**config.mk**
```make
export PLATFORM = ihp-sg13g2
export DESIGN_NAME = dmem_arbiter
export DESIGN_NICKNAME = d
export VERILOG_FILES = /design/src/rtl/dmem_arb_pkg.sv /design/src/rtl/dmem_arb_stats.sv /design/src/rtl/dmem_arbiter.sv
export SDC_FILE = /design/constraint.sdc
export NUM_CORES = 1
export LEC_CHECK = 0
export BUFFER_PORTS_ARGS = -buffer_cell sg13g2_buf_1
export CAP_MARGIN = 40
export CORE_ASPECT_RATIO = 0.5
export CORE_MARGIN = 17
export CORE_UTILIZATION = 34
export CTS_BUF_LIST = sg13g2_buf_4 sg13g2_buf_8 sg13g2_buf_16
export DETAILED_ROUTE_END_ITERATION = 10
export GPL_TIMING_DRIVEN = 0
export PLACE_DENSITY = 0.9
export SLEW_MARGIN = 10
export SYNTH_ARGS = -nofsm -noshare
export SYNTH_HDL_FRONTEND = slang
export SYNTH_SLANG_ARGS = --single-unit
```
**constraint.sdc**
```tcl
create_clock -name clk -period 1.4 [get_ports clk]
set_input_delay 0.21 -clock clk [delete_from_list [all_inputs] [get_ports clk]]
set_output_delay 0.21 -clock clk [all_outputs]
set_load 0.02 [all_outputs]
```
**src/rtl/dmem_arb_pkg.sv**
```systemverilog
// Shared types and defaults for the data-memory arbiter.
// Owner encoding doubles as the arbiter FSM state.
package dmem_arb_pkg;

    typedef enum logic [1:0] {
        OWN_NONE = 2'd0,
        OWN_CORE = 2'd1,
        OWN_ACC  = 2'd2
    } owner_e;

    localparam int unsigned DEF_MAX_BURST = 4;

    // Pick this cycle's owner from both requests, the previous owner and
    // whether the previous owner has used up its burst allowance.
    function automatic owner_e pick_winner(
        input logic   core_req,
        input logic   acc_req,
        input owner_e last_owner,
        input logic   burst_spent
    );
        owner_e w;
        w = OWN_NONE;
        if (core_req && acc_req) begin
            if (last_owner == OWN_NONE) begin
                w = OWN_CORE;
            end else if (!burst_spent) begin
                w = last_owner;
            end else begin
                w = (last_owner == OWN_CORE) ? OWN_ACC : OWN_CORE;
            end
        end else if (core_req) begin
            w = OWN_CORE;
        end else if (acc_req) begin
            w = OWN_ACC;
        end else begin
            w = OWN_NONE;
        end
        return w;
    endfunction

endpackage

```
**src/rtl/dmem_arb_stats.sv**
```systemverilog
// Saturating activity counters for the data-memory arbiter.
// Only instantiated when DMEM_ARB_STATS_EN is defined.
module dmem_arb_stats #(
    parameter int unsigned WIDTH = 32
) (
    input  logic             clk,
    input  logic             rst,
    input  logic             core_gnt_i,
    input  logic             acc_gnt_i,
    input  logic             conflict_i,
    output logic [WIDTH-1:0] stat_core_gnt_o,
    output logic [WIDTH-1:0] stat_acc_gnt_o,
    output logic [WIDTH-1:0] stat_conflict_o
);

    localparam logic [WIDTH-1:0] CNT_MAX = {WIDTH{1'b1}};

    logic [WIDTH-1:0] core_cnt_q;
    logic [WIDTH-1:0] acc_cnt_q;
    logic [WIDTH-1:0] conf_cnt_q;

    // Count grant and conflict cycles, holding at all-ones instead of wrapping.
    always_ff @(posedge clk) begin
        if (!rst) begin
            core_cnt_q <= {WIDTH{1'b0}};
            acc_cnt_q  <= {WIDTH{1'b0}};
            conf_cnt_q <= {WIDTH{1'b0}};
        end else begin
            if (core_gnt_i && (core_cnt_q != CNT_MAX)) begin
                core_cnt_q <= core_cnt_q + {{(WIDTH-1){1'b0}}, 1'b1};
            end
            if (acc_gnt_i && (acc_cnt_q != CNT_MAX)) begin
                acc_cnt_q <= acc_cnt_q + {{(WIDTH-1){1'b0}}, 1'b1};
            end
            if (conflict_i && (conf_cnt_q != CNT_MAX)) begin
                conf_cnt_q <= conf_cnt_q + {{(WIDTH-1){1'b0}}, 1'b1};
            end
        end
    end

    assign stat_core_gnt_o = core_cnt_q;
    assign stat_acc_gnt_o  = acc_cnt_q;
    assign stat_conflict_o = conf_cnt_q;

endmodule

```
**src/rtl/dmem_arbiter.sv**
```systemverilog
// Single-port data-memory arbiter between the core MEM stage and an
// accelerator/loader port. Grants are combinational; the previous owner
// and its burst length are registered so neither side starves for more
// than MAX_BURST cycles. Optional stats counters: DMEM_ARB_STATS_EN.
module dmem_arbiter
    import dmem_arb_pkg::*;
#(
    parameter int unsigned WIDTH      = 32,
    parameter int unsigned ADDR_WIDTH = 32,
    parameter int unsigned MAX_BURST  = DEF_MAX_BURST
) (
    input  logic                  clk,
    input  logic                  rst,
    input  logic                  core_req,
    input  logic                  core_we,
    input  logic [ADDR_WIDTH-1:0] core_addr,
    input  logic [WIDTH-1:0]      core_wdata,
    output logic                  core_gnt,
    output logic [WIDTH-1:0]      core_rdata,
    output logic                  core_stall,
    input  logic                  acc_req,
    input  logic                  acc_we,
    input  logic [ADDR_WIDTH-1:0] acc_addr,
    input  logic [WIDTH-1:0]      acc_wdata,
    output logic                  acc_gnt,
    output logic [WIDTH-1:0]      acc_rdata,
    output logic                  mem_we,
    output logic [ADDR_WIDTH-1:0] mem_addr,
    output logic [WIDTH-1:0]      mem_wdata,
    input  logic [WIDTH-1:0]      mem_rdata
`ifdef DMEM_ARB_STATS_EN
    ,
    output logic [WIDTH-1:0]      stat_core_gnt,
    output logic [WIDTH-1:0]      stat_acc_gnt,
    output logic [WIDTH-1:0]      stat_conflict
`endif
);

    localparam int unsigned       CNT_W     = $clog2(MAX_BURST + 1);
    localparam logic [CNT_W-1:0]  BURST_MAX = CNT_W'(MAX_BURST);
    localparam logic [CNT_W-1:0]  CNT_ONE   = CNT_W'(1);

    owner_e           last_owner_q;
    owner_e           last_owner_d;
    owner_e           winner_s;
    logic [CNT_W-1:0] burst_cnt_q;
    logic [CNT_W-1:0] burst_cnt_d;

    // Choose this cycle's owner; nobody is granted while reset is held.
    always_comb begin
        winner_s = OWN_NONE;
        if (!rst) begin
            winner_s = OWN_NONE;
        end else begin
            winner_s = pick_winner(core_req, acc_req, last_owner_q,
                                   burst_cnt_q >= BURST_MAX);
        end
    end

    // Steer the memory port from the winner and gate grants and read data.
    always_comb begin
        core_gnt  = 1'b0;
        acc_gnt   = 1'b0;
        mem_we    = 1'b0;
        mem_addr  = {ADDR_WIDTH{1'b0}};
        mem_wdata = {WIDTH{1'b0}};
        case (winner_s)
            OWN_CORE: begin
                core_gnt  = 1'b1;
                mem_we    = core_we;
                mem_addr  = core_addr;
                mem_wdata = core_wdata;
            end
            OWN_ACC: begin
                acc_gnt   = 1'b1;
                mem_we    = acc_we;
                mem_addr  = acc_addr;
                mem_wdata = acc_wdata;
            end
            default: begin
                core_gnt  = 1'b0;
                acc_gnt   = 1'b0;
            end
        endcase
        core_stall = rst & core_req & ~core_gnt;
        core_rdata = rst ? mem_rdata : {WIDTH{1'b0}};
        acc_rdata  = rst ? mem_rdata : {WIDTH{1'b0}};
    end

    // Next owner/burst: idle clears, a repeat grant extends, a switch restarts.
    always_comb begin
        last_owner_d = last_owner_q;
        burst_cnt_d  = burst_cnt_q;
        if (winner_s == OWN_NONE) begin
            last_owner_d = OWN_NONE;
            burst_cnt_d  = {CNT_W{1'b0}};
        end else if (winner_s == last_owner_q) begin
            last_owner_d = last_owner_q;
            burst_cnt_d  = (burst_cnt_q >= BURST_MAX) ? BURST_MAX
                                                      : burst_cnt_q + CNT_ONE;
        end else begin
            last_owner_d = winner_s;
            burst_cnt_d  = CNT_ONE;
        end
    end

    // Owner/burst state register with synchronous active-low reset.
    always_ff @(posedge clk) begin
        if (!rst) begin
            last_owner_q <= OWN_NONE;
            burst_cnt_q  <= {CNT_W{1'b0}};
        end else begin
            last_owner_q <= last_owner_d;
            burst_cnt_q  <= burst_cnt_d;
        end
    end

`ifdef DMEM_ARB_STATS_EN
    dmem_arb_stats #(
        .WIDTH (WIDTH)
    ) u_stats (
        .clk             (clk),
        .rst             (rst),
        .core_gnt_i      (core_gnt),
        .acc_gnt_i       (acc_gnt),
        .conflict_i      (core_req & acc_req),
        .stat_core_gnt_o (stat_core_gnt),
        .stat_acc_gnt_o  (stat_acc_gnt),
        .stat_conflict_o (stat_conflict)
    );
`endif

endmodule

```
; Word level (Yosys, flattened, before mapping)
; Cells that the tools add are included.
[op_classes]
addsub = 1
order_cmp = 1
eq_ne = 4
mux = 15
n_bitwise = 5
n_reduce_logical = 6
[op_table]
columns = op, n
row1 = one-hot mux 32 bit (2 select lines), 2
row2 = 2-to-1 mux 32 bit, 1
row3 = 2-to-1 mux 2 bit, 7
row4 = "== test 2 x 1 -> 1 bit, second input constant", 2
row5 = logical NOT 2 bit, 2
row6 = OR reduction 4 bit, 1
row7 = "adder 3 x 1 -> 3 bit, second input constant", 1
row8 = ">= comparator 3 bit, second input constant", 1
row9 = 2-to-1 mux 1 bit, 3
row10 = 2-to-1 mux 3 bit, 1
row11 = inverter 1 bit, 3
row12 = OR reduction 3 bit, 1
row13 = AND 1 bit, 2
row14 = == test 2 bit, 1
row15 = "== test 2 bit, second input constant", 1
row16 = one-hot mux 1 bit (2 select lines), 1
row17 = OR reduction 2 bit, 1
row18 = logical AND 1 bit, 1
[word_totals]
regBits = 5
in_bits = 166
output_inout_bits = 132
word_cells = 36

; Longest topological paths before layout
; Gate-level depths: netlist of run 1.
[depth]
word_depth = 10
depth_mapped = 7
ltp_nobuf = 4

; Least setup slack after synthesis of run 1
; OpenSTA, ideal clock, no wires.
[synth_timing]
path_type = reg2out
startpoint = register last_owner_q[0]
endpoint = output mem_addr[10]
arrival_time_ns = 0.897
required_time_ns = 1.190
path_slack_ns = 0.293
path_stages_with_launch = 7
path_buffers = 2
path_cell_list = dfrbpq_1 nor2b_1 a22oi_1 a21oi_2 buf_8 buf_4 a21o_1
[synth_via]
elab_chain_cells = 8
elab_cells_between_ends = 10
classes_between = 3 x eq/ne / 6 x mux / 1 x reduce/logical
[synth_lines]
columns = item, line_no
row1 = "start, declared", dmem_arbiter.sv:43  ; owner_e last_owner_q;
row2 = "start signal, assigned", dmem_arbiter.sv:113  ; last_owner_q <= last_owner_d;
row3 = == test 2 x 1 -> 1 bit, dmem_arb_pkg.sv:29  ; w = (last_owner == OWN_CORE) ? OWN_ACC : OWN_CORE;
row4 = 2-to-1 mux 2 bit, dmem_arb_pkg.sv:29
row5 = 2-to-1 mux 2 bit, dmem_arb_pkg.sv:26  ; end else if (!burst_spent) begin
row6 = 2-to-1 mux 2 bit (*), dmem_arb_pkg.sv:24  ; if (last_owner == OWN_NONE) begin
row7 = 2-to-1 mux 2 bit (*), dmem_arb_pkg.sv:23  ; if (core_req && acc_req) begin
row8 = 2-to-1 mux 2 bit (*), dmem_arbiter.sv:52  ; if (!rst) begin
row9 = == test 2 bit / == test 2 x 1 -> 1 bit (equally long branches), dmem_arbiter.sv:67  ; case (winner_s)
row10 = one-hot mux 32 bit (2 select lines) (*), dmem_arbiter.sv:67
row11 = "end, declared", dmem_arbiter.sv:28  ; output logic [ADDR_WIDTH-1:0] mem_addr,
; Mark *: on every way between the ends. The rest lies on a longest branch, timed or not.

; Worst setup path after layout of run 1
[layout_timing]
startpoint = input core_req
endpoint = output mem_wdata[21]
[layout_via]
elab_chain_cells = 5
elab_cells_between_ends = 7
classes_between = 2 x eq/ne / 4 x mux / 1 x reduce/logical
[layout_lines]
columns = item, line_no
row1 = "start, declared", dmem_arbiter.sv:14  ; input logic core_req,
row2 = 2-to-1 mux 2 bit / logical AND 1 bit (equally long branches), "dmem_arb_pkg.sv:31, dmem_arb_pkg.sv:23"
row3 = 2-to-1 mux 2 bit (*), dmem_arb_pkg.sv:23
row4 = 2-to-1 mux 2 bit (*), dmem_arbiter.sv:52
row5 = == test 2 bit / == test 2 x 1 -> 1 bit (equally long branches), dmem_arbiter.sv:67
row6 = one-hot mux 32 bit (2 select lines) (*), dmem_arbiter.sv:67
row7 = "end, declared", dmem_arbiter.sv:29  ; output logic [WIDTH-1:0] mem_wdata,
; Marked as above.

==> summary by stage, run 1 <==
Worst hold path
The instance count along the most critical hold path is 3. The capture endpoint of the worst hold path is burst_cnt_q[1]. The worst hold path begins at rst. The path class of the tightest hold or removal check is primary input to flip-flop.

Timing
The worst slew margin relative to its limit is 0.889. The smallest clock period supported by the final layout is computed as 1580 ps. The number of max-fanout violations in the final report is 0. At the pin with the least slew margin, the transition time is 279 ps.

On the final layout, the worst clock skew is 4.35 ps. The number of endpoints with negative hold slack in the final report is 0. The part of the cycle the worst path needs is 1.13. Setup repair after global routing could not meet its margin everywhere. The final critical-path setup slack is -181 ps. Static timing analysis puts the maximum clock frequency at 0.632 GHz. On the final layout, the worst hold slack is 250 ps. The setup violation total in the final timing report is 66. The final number of max-transition violations is 0.

Synthesis
The share of synthesized area in the top cell type comes to 0.258. For this run, the register share of the synthesized area comes to 0.0755. The cell type contributing the most total cell area after synthesis is sg13g2_a21o_1.

The proportion of synthesized area in mux cells is 0.00559. Synthesis handed over a netlist of 325 instances. For this run, the number of Yosys warnings is 1. The top flip-flop cell by instance count after synthesis is sg13g2_dfrbpq_1. The number of library cell types mapped by synthesis is 26. Sorting the synthesized cells by how often they occur yields 68 x sg13g2_inv_1, 67 x sg13g2_nor3_1, 66 x sg13g2_a21o_1, 39 x sg13g2_buf_1, 32 x sg13g2_and2_1. The basic-gate share of the synthesized area counting and, or, nand and nor cells is 0.328.

The average footprint of a synthesized cell is 9.99 µm². The post-synthesis sequential element count is 5. Among all cell types in the netlist, the one instantiated most often is sg13g2_inv_1. The main combinational cell family by area after synthesis is simple AND/OR/NAND/NOR gates. The complex-gate fraction of the synthesized area is 0.283. In the post-synthesis netlist, the biggest area contributors are sg13g2_a21o_1 26%, sg13g2_nor3_1 19%, sg13g2_inv_1 11%, sg13g2_and2_1 8.9%, sg13g2_buf_1 8.7%.

The XOR/XNOR share of the synthesized area is 0.00447. The synthesized netlist occupies a cell area of 0.00325 mm².

Setup path
The worst-case reg-to-reg path depth is 6. The launching element type of the critical path is a primary input. The most critical setup path has its startpoint at core_req. The endpoint required time on the critical path is 1190 ps. The critical path is of the primary input to output pin type. The endpoint of the most critical register-to-register path is burst_cnt_q[1]. The worst setup path is captured at an output pin. At the worst endpoint, the arrival time is 1370 ps. The register-to-register setup slack is 350 ps.

In this run the worst path has a maximum fanout of 8. The reg-to-reg critical path startpoint is burst_cnt_q[2].

Power and ir drop
Cell internal power was estimated by the tool at 0.000724 W. Of the total power, registers draw 0.172. The logic gate share of total power is 0.726.

The worst-case vdd ir drop is 0.00512 V. The overall power consumption is 0.00120 W. The fraction of power spent switching nets is 0.399. Power spread over the standard cell area amounts to 165 mW/mm². The total leakage power is 195 nW. Of the total power, the clock network draws 0.102.

Summed over all nets, the switching power comes to 0.000481 W.

Outcome
The run finished, with violations left. The checks that failed: negative setup slack.

Die
The chip width is 172 µm. Pin placement for this block handled 298 I/O pins. The tap cell instance count is 0.

The number of rows in the core area is 17. The total die area is 0.0178 mm². The floorplan step defined a core boundary enclosing 0.00885 mm². The initial utilization of the core area, before any placement, comes to 0.367. From bottom edge to top edge, the die measures 103 µm.

Placed design
Buffers placed on the I/O ports in this run total 296. Routability-driven placement finished with a final weighted congestion of 0.565. The half-perimeter wire length of the detailed placement result is 14400 µm.

Global routing
The first global-routing pass estimated 26200 µm of wire. The global routing stage identified its most utilized layer as Metal2. In the global route stage, Metal3 resource usage came out at 0.163. The Metal2 routing resource usage after global routing is 0.375. The Metal4 usage in global routing is 0.0125.

The total global-route track usage is 0.131. For this run the aggregate overflow at the end of global routing stands at 0. The maximum number of pins on one net before global-route repair is 9. The initial antenna violation count came to 0.

The number of global-route vias before repair was 3335.

Drt
Once detail routing completed, the nets flagged for antenna violations numbered 0. The routed via count divided by cell count is 5.54. After detailed routing, the number of remaining DRC violations is 0.

Summing over every cut layer, the via total after detailed routing is 3749. The total wire length is 21000 µm. Dividing the detail-routed wire length by the instance count gives 31.1 µm. The first detailed-routing pass ran for 6 iterations. The detailed router finished its first iteration with 295 violations.

CTS
No sink is reached through more buffers than the 2 on the longest clock path. The clock latency reported for the late side of the worst-skew pair is 160 ps. The number of sinks on the clock net is 5.

The CTS root buffer is sg13g2_buf_4. The number of clock buffers added by TritonCTS is 3. The quantity of hold-fixing buffers added after cts is 0. The number of levels the H-tree was split into is 1. The clock transition at the register clock pins on the worst setup and hold paths after CTS is 30 ps.

The clock tree from TritonCTS is done.

Layout
The number of nets in the layout is 844. The number of filler cells placed in the layout is 319. The number of antenna diodes in the final layout is 0. Compared with the post-synthesis result, the final layout area differs by 124%.

In the final layout, the share of cells above drive strength 1 is 0.225. The area taken by multi-input logic gates is 0.00226 mm². The sequential cells in the finished layout cover a total of 250 µm².

Job
The max-cap check violation count is 0.
power groups by stage:
stage / Clock (W) / Combinational (W) / Sequential, W
2_1_floorplan: 0 / 0.000346 / 0.000206
3_3_place_gp: 0 / 0.000589 / 0.000207
5_1_grt: 0.000129 / 0.000922 / 0.000208
6_report: 0.000123 / 0.000874 / 0.000207
4_1_cts: 0.000124 / 0.000778 / 0.000207
3_5_place_dp: 0 / 0.000616 / 0.000208
registers in the layout (all words and copies together), names as in the netlist:
name	cells
burst_cnt_q	3
last_owner_q	2
per-stage QoR:
step / setup TNS (ps) / util / instance area (µm²) / setup WS (ps) / std cells
CTS: -1840 / 0.775 / 6860 / -59.1 / 671
detailed placement: -16650 / 0.634 / 5610 / -431 / 651
floorplan: 0 / - / 3270 / 293 / 329
global placement: 0 / 0.613 / 5420 / 71.7 / 625
global route: -10360 / 0.823 / 7280 / -218 / 677
finish: -5990 / 0.823 / 7280 / -181 / 677
critical path, stage by stage:
cell and delay (ps):
sg13g2_buf_1 170, sg13g2_nand2_2 110, sg13g2_buf_4 100, sg13g2_buf_1 110
sg13g2_buf_1 200, sg13g2_nor3_1 210, sg13g2_a21o_1 130, sg13g2_buf_1 140
logic make-up after synthesis:
family,count (synthesis)
buf+inv,126
simple gates,118
compound gates,73
xor+xnor,1
mux,1
other cells,1
flops,5
area by class of cell:
type	count	area share
flip-flops and latches	5	0.0344
tie cells	5	0.00498
plain buffers	57	0.0971
inverters	68	0.0508
clock buffers	3	0.00598
clock inverters	1	0.000747
multi-input cells	193	0.310
repair buffers	345	0.496
layout by cell type (no fill, tap or decap), types with 2 or more instances in the layout:
master           netlist  routed
sg13g2_o21ai_1         2       2
sg13g2_nor3_1         67      35
sg13g2_buf_16          0      12
sg13g2_nand3_1         2       2
sg13g2_nor3_2          0      32
sg13g2_dfrbpq_1        5       2
sg13g2_nor2b_1         4       3
sg13g2_tiehi           1       5
sg13g2_nand2b_1        2       2
sg13g2_buf_8          10      52
sg13g2_and2_1         32      32
sg13g2_nor2_1          5       4
sg13g2_inv_1          68      69
sg13g2_buf_1          39     293
sg13g2_buf_2           8      42
sg13g2_dfrbpq_2        0       3
sg13g2_buf_4           1       6
sg13g2_a21o_1         66      66
sg13g2_a21oi_2         2       2
sg13g2_nand2_1         2       2
worst max-delay path by stage:
stage	to	slack, ps	cells past startpoint
3_3_place_gp	mem_addr[20]	70	7
2_1_floorplan	mem_addr[10]	290	6
6_report	mem_wdata[21]	-180	8
5_1_grt	mem_wdata[21]	-220	8
4_1_cts	mem_wdata[18]	-60	10
3_5_place_dp	mem_addr[11]	-430	11
layer usage:
| metal | up-vias | routed length (µm) | part of all wire |
|---|---|---|---|
| Metal4 | 6 | 2450 | 0.12 |
| Metal5 | - | 24 | 0.0011 |
| Metal3 | 302 | 7820 | 0.37 |
| Metal2 | 1727 | 10700 | 0.51 |
| Metal1 | 1714 | - | - |
what timing repair did:
| item | CTS | global route |
|---|---|---|
| gates resized for setup | 168 | 43 |
| setup endpoints to repair | 67 | 67 |
| pin swaps | 14 | 3 |
| endpoints found under the hold margin | 0 | 0 |
| setup buffers | 17 | 6 |
(Power assumes the default switching activity.)
==> run 2: changes to the inputs <==
--- a/config.mk
+++ b/config.mk
@@ -5,7 +5,7 @@
 export SDC_FILE = /design/constraint.sdc
 export NUM_CORES = 1
 export LEC_CHECK = 0
-export BUFFER_PORTS_ARGS = -buffer_cell sg13g2_buf_1
+export BUFFER_PORTS_ARGS = -buffer_cell sg13g2_buf_2
 export CAP_MARGIN = 40
 export CORE_ASPECT_RATIO = 0.5
 export CORE_MARGIN = 17
==> run 2 against run 1 <==
  * The flow still finishes with violations (negative setup slack)
  * Cell count is 3.0% higher
  * Die area stayed put
  * Combinational power is 17% higher
  * Sequential share of layout area down 0.33 points
  * Utilization grew 8.7 points
  * Final area increased by 11%
  * Clock skew grew 1.2 ps
  * Highest routed layer unchanged
==> summary by stage, run 2 (synthesized netlist as in run 1, its figures left out) <==
Global routing
The Metal3 demand-to-capacity share in global routing is 0.177 (+0.0142). The maximum number of pins on one net before global-route repair is 9 (unchanged). The initial antenna violation count is 0 (unchanged). The global route total overflow was 0 (unchanged). The Metal4 usage in global routing was 0.00713 (-0.00535). The most heavily used metal layer in global routing is Metal2. The global-route wire length before repair is 27200 µm (+3.8%). The number of global-route vias before repair is 3430 (+2.8%). The total global-route track usage is 0.136 (+0.00500).

The Metal2 routing resource usage after global routing is 0.385 (+0.00993).

Power and ir drop
The logic gate share of total power was 0.750 (+0.024). The worst-case vdd ir drop is 0.00555 V (+8.3%). The net switching component of the power is 0.000519 W (+7.9%). The internal power of the cells is 0.000842 W (+16%). The clock share of power is 0.098 (-0.004). The power density of the placed cells is 169 mW/mm² (+2.2%).

The total leakage power is 190 nW (-2.7%). The register share of total power is 0.153 (-0.019). The fraction of power spent switching nets is 0.381 (-0.0179). The overall power consumption is 0.00136 W (+13%).

Setup path
The worst path arrival time is 1420 ps (+50 ps). The delay of the slowest cell on the worst path was 220 ps (about the same). The cell with the largest stage delay on the worst path is sg13g2_dfrbpq_2. The startpoint identified for the worst register-to-register timing path is last_owner_q[1].

The first element of the critical path is last_owner_q[1]. The biggest fanout along the worst timing path is 6 (-2). The cell repeated most along the worst path is sg13g2_buf_8.

The top cell family by delay on the critical path is buffers and inverters. The worst setup path is of the flip-flop to output pin kind. Traced cell by cell, the critical path runs through nor2b_1 > a22oi_1 > buf_2 > a21oi_2 > buf_8 > buf_16 > buf_1 > buf_8 > a21o_1 > buf_8. The worst path buffer plus inverter count came to 6 (+1). The endpoint required time on the critical path is 1190 ps (about the same). The worst setup path is captured at an output pin. The launching element type of the critical path is a flip-flop.

Outcome
The run finished, with violations left. The final reports fail on negative setup slack.

CTS
The clock tree from TritonCTS is done. The CTS root buffer is sg13g2_buf_4. The clock latency reported for the late side of the worst-skew pair is 170 ps (about the same). The TritonCTS buffer count came to 3 (unchanged). The clock transition at the register clock pins on the worst setup and hold paths after CTS is 40 ps (about the same). The number of levels the H-tree was split into was 1 (unchanged). The clock tree buffer depth came to 2 (unchanged). The number of sinks on the clock net was 5 (unchanged).

Layout
The flip-flop count of the largest register, all copies and words added came to 3 (unchanged). The leading cell type in the layout, fill and taps excluded is sg13g2_buf_2. Relative to the synthesized area, the layout overhead comes to 148%. The library cells used most frequently in the layout, excluding fill and tap cells, are 260 x sg13g2_buf_2, 78 x sg13g2_buf_1, 69 x sg13g2_inv_1.

The number of nets in the layout was 864 (+2.4%). The register with the most flip-flops in the final layout is burst_cnt_q. The number of filler cells placed in the layout is 209 (-34%).

In the final layout, the registers with the most flip-flops are burst_cnt_q (3), last_owner_q (2). The antenna diode count is 0 (unchanged). The share of cells above drive strength 1 is 0.522 (+0.298).

Timing
The worst slew margin relative to its limit is 0.919 (+0.0299). The highest achievable clock rate is 0.613 GHz (-3.0%). The number of max-fanout violations in the final report is 0 (unchanged). The shortest clock period the worst path allows after layout is 1630 ps (+49.7 ps).

The setup violation total in the final timing report was 70 (+6.1%). Setup repair after global routing could not meet its margin everywhere. The final critical-path setup slack came to -231 ps (-49.7 ps).

The slew at the pin with the worst max-slew slack came to 204 ps (-75.0 ps). The number of endpoints with negative hold slack in the final report is 0 (unchanged). The final number of max-transition violations is 0 (unchanged). The setup TNS is -10670 ps (-4680 ps). The part of the cycle the worst path needs is 1.17 (+0.0355). The setup skew after layout is 5.56 ps (+1.21 ps). The worst hold margin is 259 ps (+9.19 ps).

Drt
The routed via count divided by cell count is 5.89 (+6.3%). The number of nets with antenna violations after routing is 0 (unchanged). The DRC marker count from the first detailed-route iteration is 442 (+50%). The wire length on Metal3 is 9150 µm (+17%). The total wire length came to 24100 µm (+15%). The post-route Metal2 wirelength was 11800 µm (+10%). The average wire per standard cell is 34.6 µm (+11%).

The total Metal4 wirelength after detailed routing is 3120 µm (+27%). The vias after detailed routing came to 4104 (+9.5%). The DRC violation count after routing was 0 (unchanged). The detailed-routing iteration count for the pre-antenna-repair pass is 4 (-2).

Die
The die boundary height is 103 µm (unchanged). The core box area was 0.00885 mm² (unchanged). The effective utilization at floorplan is 0.367 (unchanged). The total die area is 0.0178 mm² (unchanged). The number of rows in the core area is 17 (unchanged). The number of top-level pins is 298 (unchanged).

The tap cell instance count is 0 (unchanged). The chip width is 172 µm (unchanged).

Worst hold path
The min-delay analysis places its worst path in the category primary input to flip-flop. The worst hold path begins at rst.

Placed design
The total of buffers placed on input and output ports is 296 (unchanged). The half-perimeter wire length of the detailed placement result is 14900 µm (+3.3%). The final weighted congestion in routability-driven placement is 0.562 (-0.62%).

Job
The max-cap check violation count was 0 (unchanged).
-- run 2: cell count changes in the layout (fill, tap and decap cells not counted), sizes merged --
cell,previous run,this run
buf,405,425
-- run 2: power groups by stage --
stage | combinational (W) | clock, W | sequential [W]
floorplan | 0.000346 | 0 | 0.000206
global placement | 0.000683 | 0 | 0.000207
detailed placement | 0.000710 | 0 | 0.000208
CTS | 0.000821 | 0.000125 | 0.000207
global route | 0.00106 | 0.000140 | 0.000209
finish | 0.00102 | 0.000133 | 0.000208
-- run 2: cell type report --
class	count	area [µm²]	area share
Timing Repair Buffer	365	4520	0.562
Multi-Input combinational cell	193	2080	0.258
Buffer	57	744	0.0924
Inverter	68	370	0.0460
Sequential cell	5	250	0.0311
Clock buffer	3	43.5	0.00541
Tie cell	5	36.3	0.00451
Clock inverter	1	5.44	0.000676
-- run 2: per-layer routing --
layer,part of all wire,vias to the layer above
Metal3,0.38,409
Metal5,0.00017,-
Metal1,-,1752
Metal2,0.49,1937
Metal4,0.13,6
-- run 2: per-stage QoR --
step                      setup WS [ps]  instances  cell area (µm²)   util
after global placement              143        625             5960  0.673
after detailed placement           -388        651             6150  0.695
after global routing               -294        697             8050  0.910
final                              -231        697             8050  0.910
after floorplan                     293        329             3270      -
after CTS                         -49.5        694             7190  0.812
-- run 2: timing repair --
action / in CTS / in global routing
hold endpoints to repair: 0 / 0
resized for setup: 80 / 70
setup buffers: 46 / 10
hold buffers: 0 / 0
endpoints found under the setup margin: 66 / 69
pin swaps: 20 / 32
-- run 2: final timing paths --
path                            slack (ps)         endpoint  depth (start not counted)
worst min register to register         370   burst_cnt_q[1]                          2
worst max-delay path                  -230     mem_addr[28]                         10
worst min-delay path                   260   burst_cnt_q[1]                          3
worst max register to register        -110  last_owner_q[0]                         16
-- run 2: tightest hold or removal path: cells and delay by family --
kind,cells,cell delay (ps)
buffers and inverters,2,110
AND/OR/NAND/NOR,1,60
==> run 3: changes to the inputs <==
--- a/config.mk
+++ b/config.mk
@@ -7,7 +7,6 @@
 export LEC_CHECK = 0
 export BUFFER_PORTS_ARGS = -buffer_cell sg13g2_buf_2
 export CAP_MARGIN = 40
-export CORE_ASPECT_RATIO = 0.5
 export CORE_MARGIN = 17
 export CORE_UTILIZATION = 34
 export CTS_BUF_LIST = sg13g2_buf_4 sg13g2_buf_8 sg13g2_buf_16
==> constraint.sdc (replaced) <==
create_clock -name clk -period 1.4 [get_ports clk]
set_input_delay 0.21 -clock clk [delete_from_list [all_inputs] [get_ports clk]]
set_output_delay 0.21 -clock clk [all_outputs]
set_load 0.01 [all_outputs]
==> run 3 against run 2 <==
  * The run still ends with negative setup slack unresolved
  * Sequential share of layout area grew 0.32 points
  * Utilization shrank 11 points
  * Count of clock-buffer cells in the layout is the same
  * Largest power group unchanged
  * Sequential cell count is the same
  * Critical path type unchanged
  * Critical endpoint is now mem_wdata[23]
==> summary by stage, run 3 (synthesized netlist as in run 1, its figures left out) <==
Outcome
The flow ran to the end, but the final reports show violations. The checks that failed: negative setup slack.

Setup path
The worst path arrival time was 1280 ps (-140 ps). The launching element type of the critical path is a flip-flop. The biggest fanout along the worst timing path is 8 (+2).

The type of the worst setup path is flip-flop to output pin. For this design, the slowest cell found on the critical path is sg13g2_dfrbpq_2. STA classifies the critical path endpoint as an output pin. The delay of the slowest cell on the worst path is 210 ps (about the same). The endpoint required time on the critical path is 1190 ps (about the same). Traced cell by cell, the critical path runs through nand3b_1 > a21oi_2 > buf_8 > buf_16 > buf_16 > buf_16 > nor3_2 > a21o_1 > buf_2. The most numerous cell type found on the critical path is sg13g2_buf_16.

Job
The max-cap check violation count is 0 (unchanged).

Power and ir drop
The worst-case vdd ir drop came to 0.00190 V (-66%). The total leakage power is 209 nW (+10%). The power density of the placed cells is 149 mW/mm² (-12%).

Layout
The register with the most flip-flops in the final layout is burst_cnt_q. The antenna diode count was 0 (unchanged). The share of cells above drive strength 1 is 0.553 (+0.0310). The area taken by multi-input logic gates is 0.00217 mm² (+4.4%). The number of filler cells placed in the layout is 383 (+83%). The total area of sequential cells was 250 µm² (unchanged). The final design utilization is 0.796 (-0.113). The post-layout instance count excluding filler cells is 676 (-3.0%). In the layout the commonest cells are 307 x sg13g2_buf_2, 69 x sg13g2_inv_1, 66 x sg13g2_a21o_1. The flip-flop count of the largest register, all copies and words added came to 3 (unchanged). The largest registers in the layout are burst_cnt_q (3), last_owner_q (2). The area growth from synthesis to layout is 125%. The number of nets in the layout came to 843 (-2.4%). The leading cell type in the layout, fill and taps excluded is sg13g2_buf_2.

Placed design
The total of buffers placed on input and output ports was 296 (unchanged). The half-perimeter wire length of the detailed placement result is 15600 µm (+4.6%). The total instance count after detailed placement was 651 (unchanged). The final weighted congestion in routability-driven placement came to 0.668 (+19%).

Timing
Setup repair after global routing could not meet its margin everywhere. The setup TNS is -2100 ps (+8570 ps). The worst hold margin is 281 ps (+22.2 ps). The number of endpoints with negative hold slack in the final report came to 0 (unchanged). The final critical-path setup slack is -88.0 ps (+143 ps). The worst slew margin relative to its limit is 0.935 (+0.0159). The part of the cycle the worst path needs is 1.06 (-0.102). The final number of max-transition violations is 0 (unchanged). The highest achievable clock rate is 0.672 GHz (+9.6%). The setup skew after layout is 1.08 ps (-4.48 ps). The shortest clock period the worst path allows after layout came to 1490 ps (-143 ps).

The number of max-fanout violations in the final report came to 0 (unchanged). The setup violation total in the final timing report is 49 (-30%). The slew at the pin with the worst max-slew slack came to 164 ps (-39.9 ps).

Global routing
The global route total overflow is 0 (unchanged). The maximum number of pins on one net before global-route repair is 9 (unchanged). The most heavily used metal layer in global routing is Metal2.

The global-route wire length before repair is 25100 µm (-7.7%). The total global-route track usage is 0.132 (-0.00444). The Metal2 routing resource usage after global routing is 0.318 (-0.0667). The Metal4 usage in global routing is 0.00244 (-0.00469). The number of global-route vias before repair is 3195 (-6.9%). The Metal3 demand-to-capacity share in global routing came to 0.218 (+0.0415). The initial antenna violation count is 0 (unchanged).

CTS
The clock tree from TritonCTS is done. The quantity of hold-fixing buffers added after cts came to 0 (unchanged). The clock latency reported for the late side of the worst-skew pair is 160 ps (about the same). The CTS root buffer is sg13g2_buf_4. The number of sinks on the clock net is 5 (unchanged). The clock transition at the register clock pins on the worst setup and hold paths after CTS is 30 ps (about the same).

The number of levels the H-tree was split into is 1 (unchanged). The TritonCTS buffer count is 3 (unchanged). The clock tree buffer depth is 2 (unchanged).

Die
The tap cell instance count came to 0 (unchanged). The chip width came to 132 µm (-24%). The effective utilization at floorplan is 0.354 (-0.0124). The number of rows in the core area is 25 (+8). The number of top-level pins is 298 (unchanged). The die boundary height was 132 µm (+28%). The total die area came to 0.0173 mm² (-2.3%). The core box area is 0.00916 mm² (+3.5%).

Drt
The DRC violation count after routing is 0 (unchanged). The total wire length came to 18100 µm (-25%). The average wire per standard cell is 26.8 µm (-23%). The routed via count divided by cell count is 5.01 (-15%).

The number of nets with antenna violations after routing came to 0 (unchanged). The vias after detailed routing is 3388 (-17%). The detailed-routing iteration count for the pre-antenna-repair pass is 5 (+1). The DRC marker count from the first detailed-route iteration is 253 (-43%).

Worst hold path
The worst hold-check path type is primary input to flip-flop.
==> run 3: what timing repair did <==
item	CTS	global route
pin swaps	6	36
gates resized for setup	79	33
setup buffers	12	12
setup endpoints to repair	67	66
==> run 3: stage by stage <==
stage	cell area [µm²]	setup WS, ps	power (W)
floorplan	3270	325	0.000475
global placement	5960	166	0.000813
detailed placement	6150	-345	0.000845
CTS	6820	-46.3	0.00103
global route	7300	-136	0.00115
finish	7300	-88.0	0.00109
==> run 3: final cells by class <==
type / instances / share of cell area
repair buffers: 345 / 0.505
multi-input cells: 193 / 0.297
plain buffers: 56 / 0.101
inverters: 68 / 0.0507
flip-flops and latches: 5 / 0.0343
clock buffers: 3 / 0.00597
tie cells: 5 / 0.00497
clock inverters: 1 / 0.000746
==> run 3: path summary, 6_finish.rpt <==
check | cells after the start | slack [ps] | start | endpoint
setup / recovery | 9 | -90 | last_owner_q[1] | mem_wdata[23]
hold / removal | 3 | 280 | acc_req | last_owner_q[1]
setup reg to reg | 6 | 360 | burst_cnt_q[2] | burst_cnt_q[1]
hold reg to reg | 2 | 340 | burst_cnt_q[1] | burst_cnt_q[1]
==> run 3: critical path, delay by kind of cell, from the launching register on <==
family	cells	cell delay, ps
AO/OA/AOI/OAI	2	280
buffers and inverters	5	430
flip-flops	1	210
AND/OR/NAND/NOR	2	200
==> run 3: routing by layer <==
metal   routed length (µm)  vias to the layer above
Metal5                   0                        -
Metal4                 890                        0
Metal3                8640                      139
Metal2                8600                     1536
Metal1                   -                     1713
==> run 3: power breakdown <==
part / switching (W) / total (W) / internal (W)
Clock: 0.0000405 / 0.000121 / 0.0000801
Combinational: 0.000318 / 0.000759 / 0.000441
Sequential: 0.00000516 / 0.000208 / 0.000202
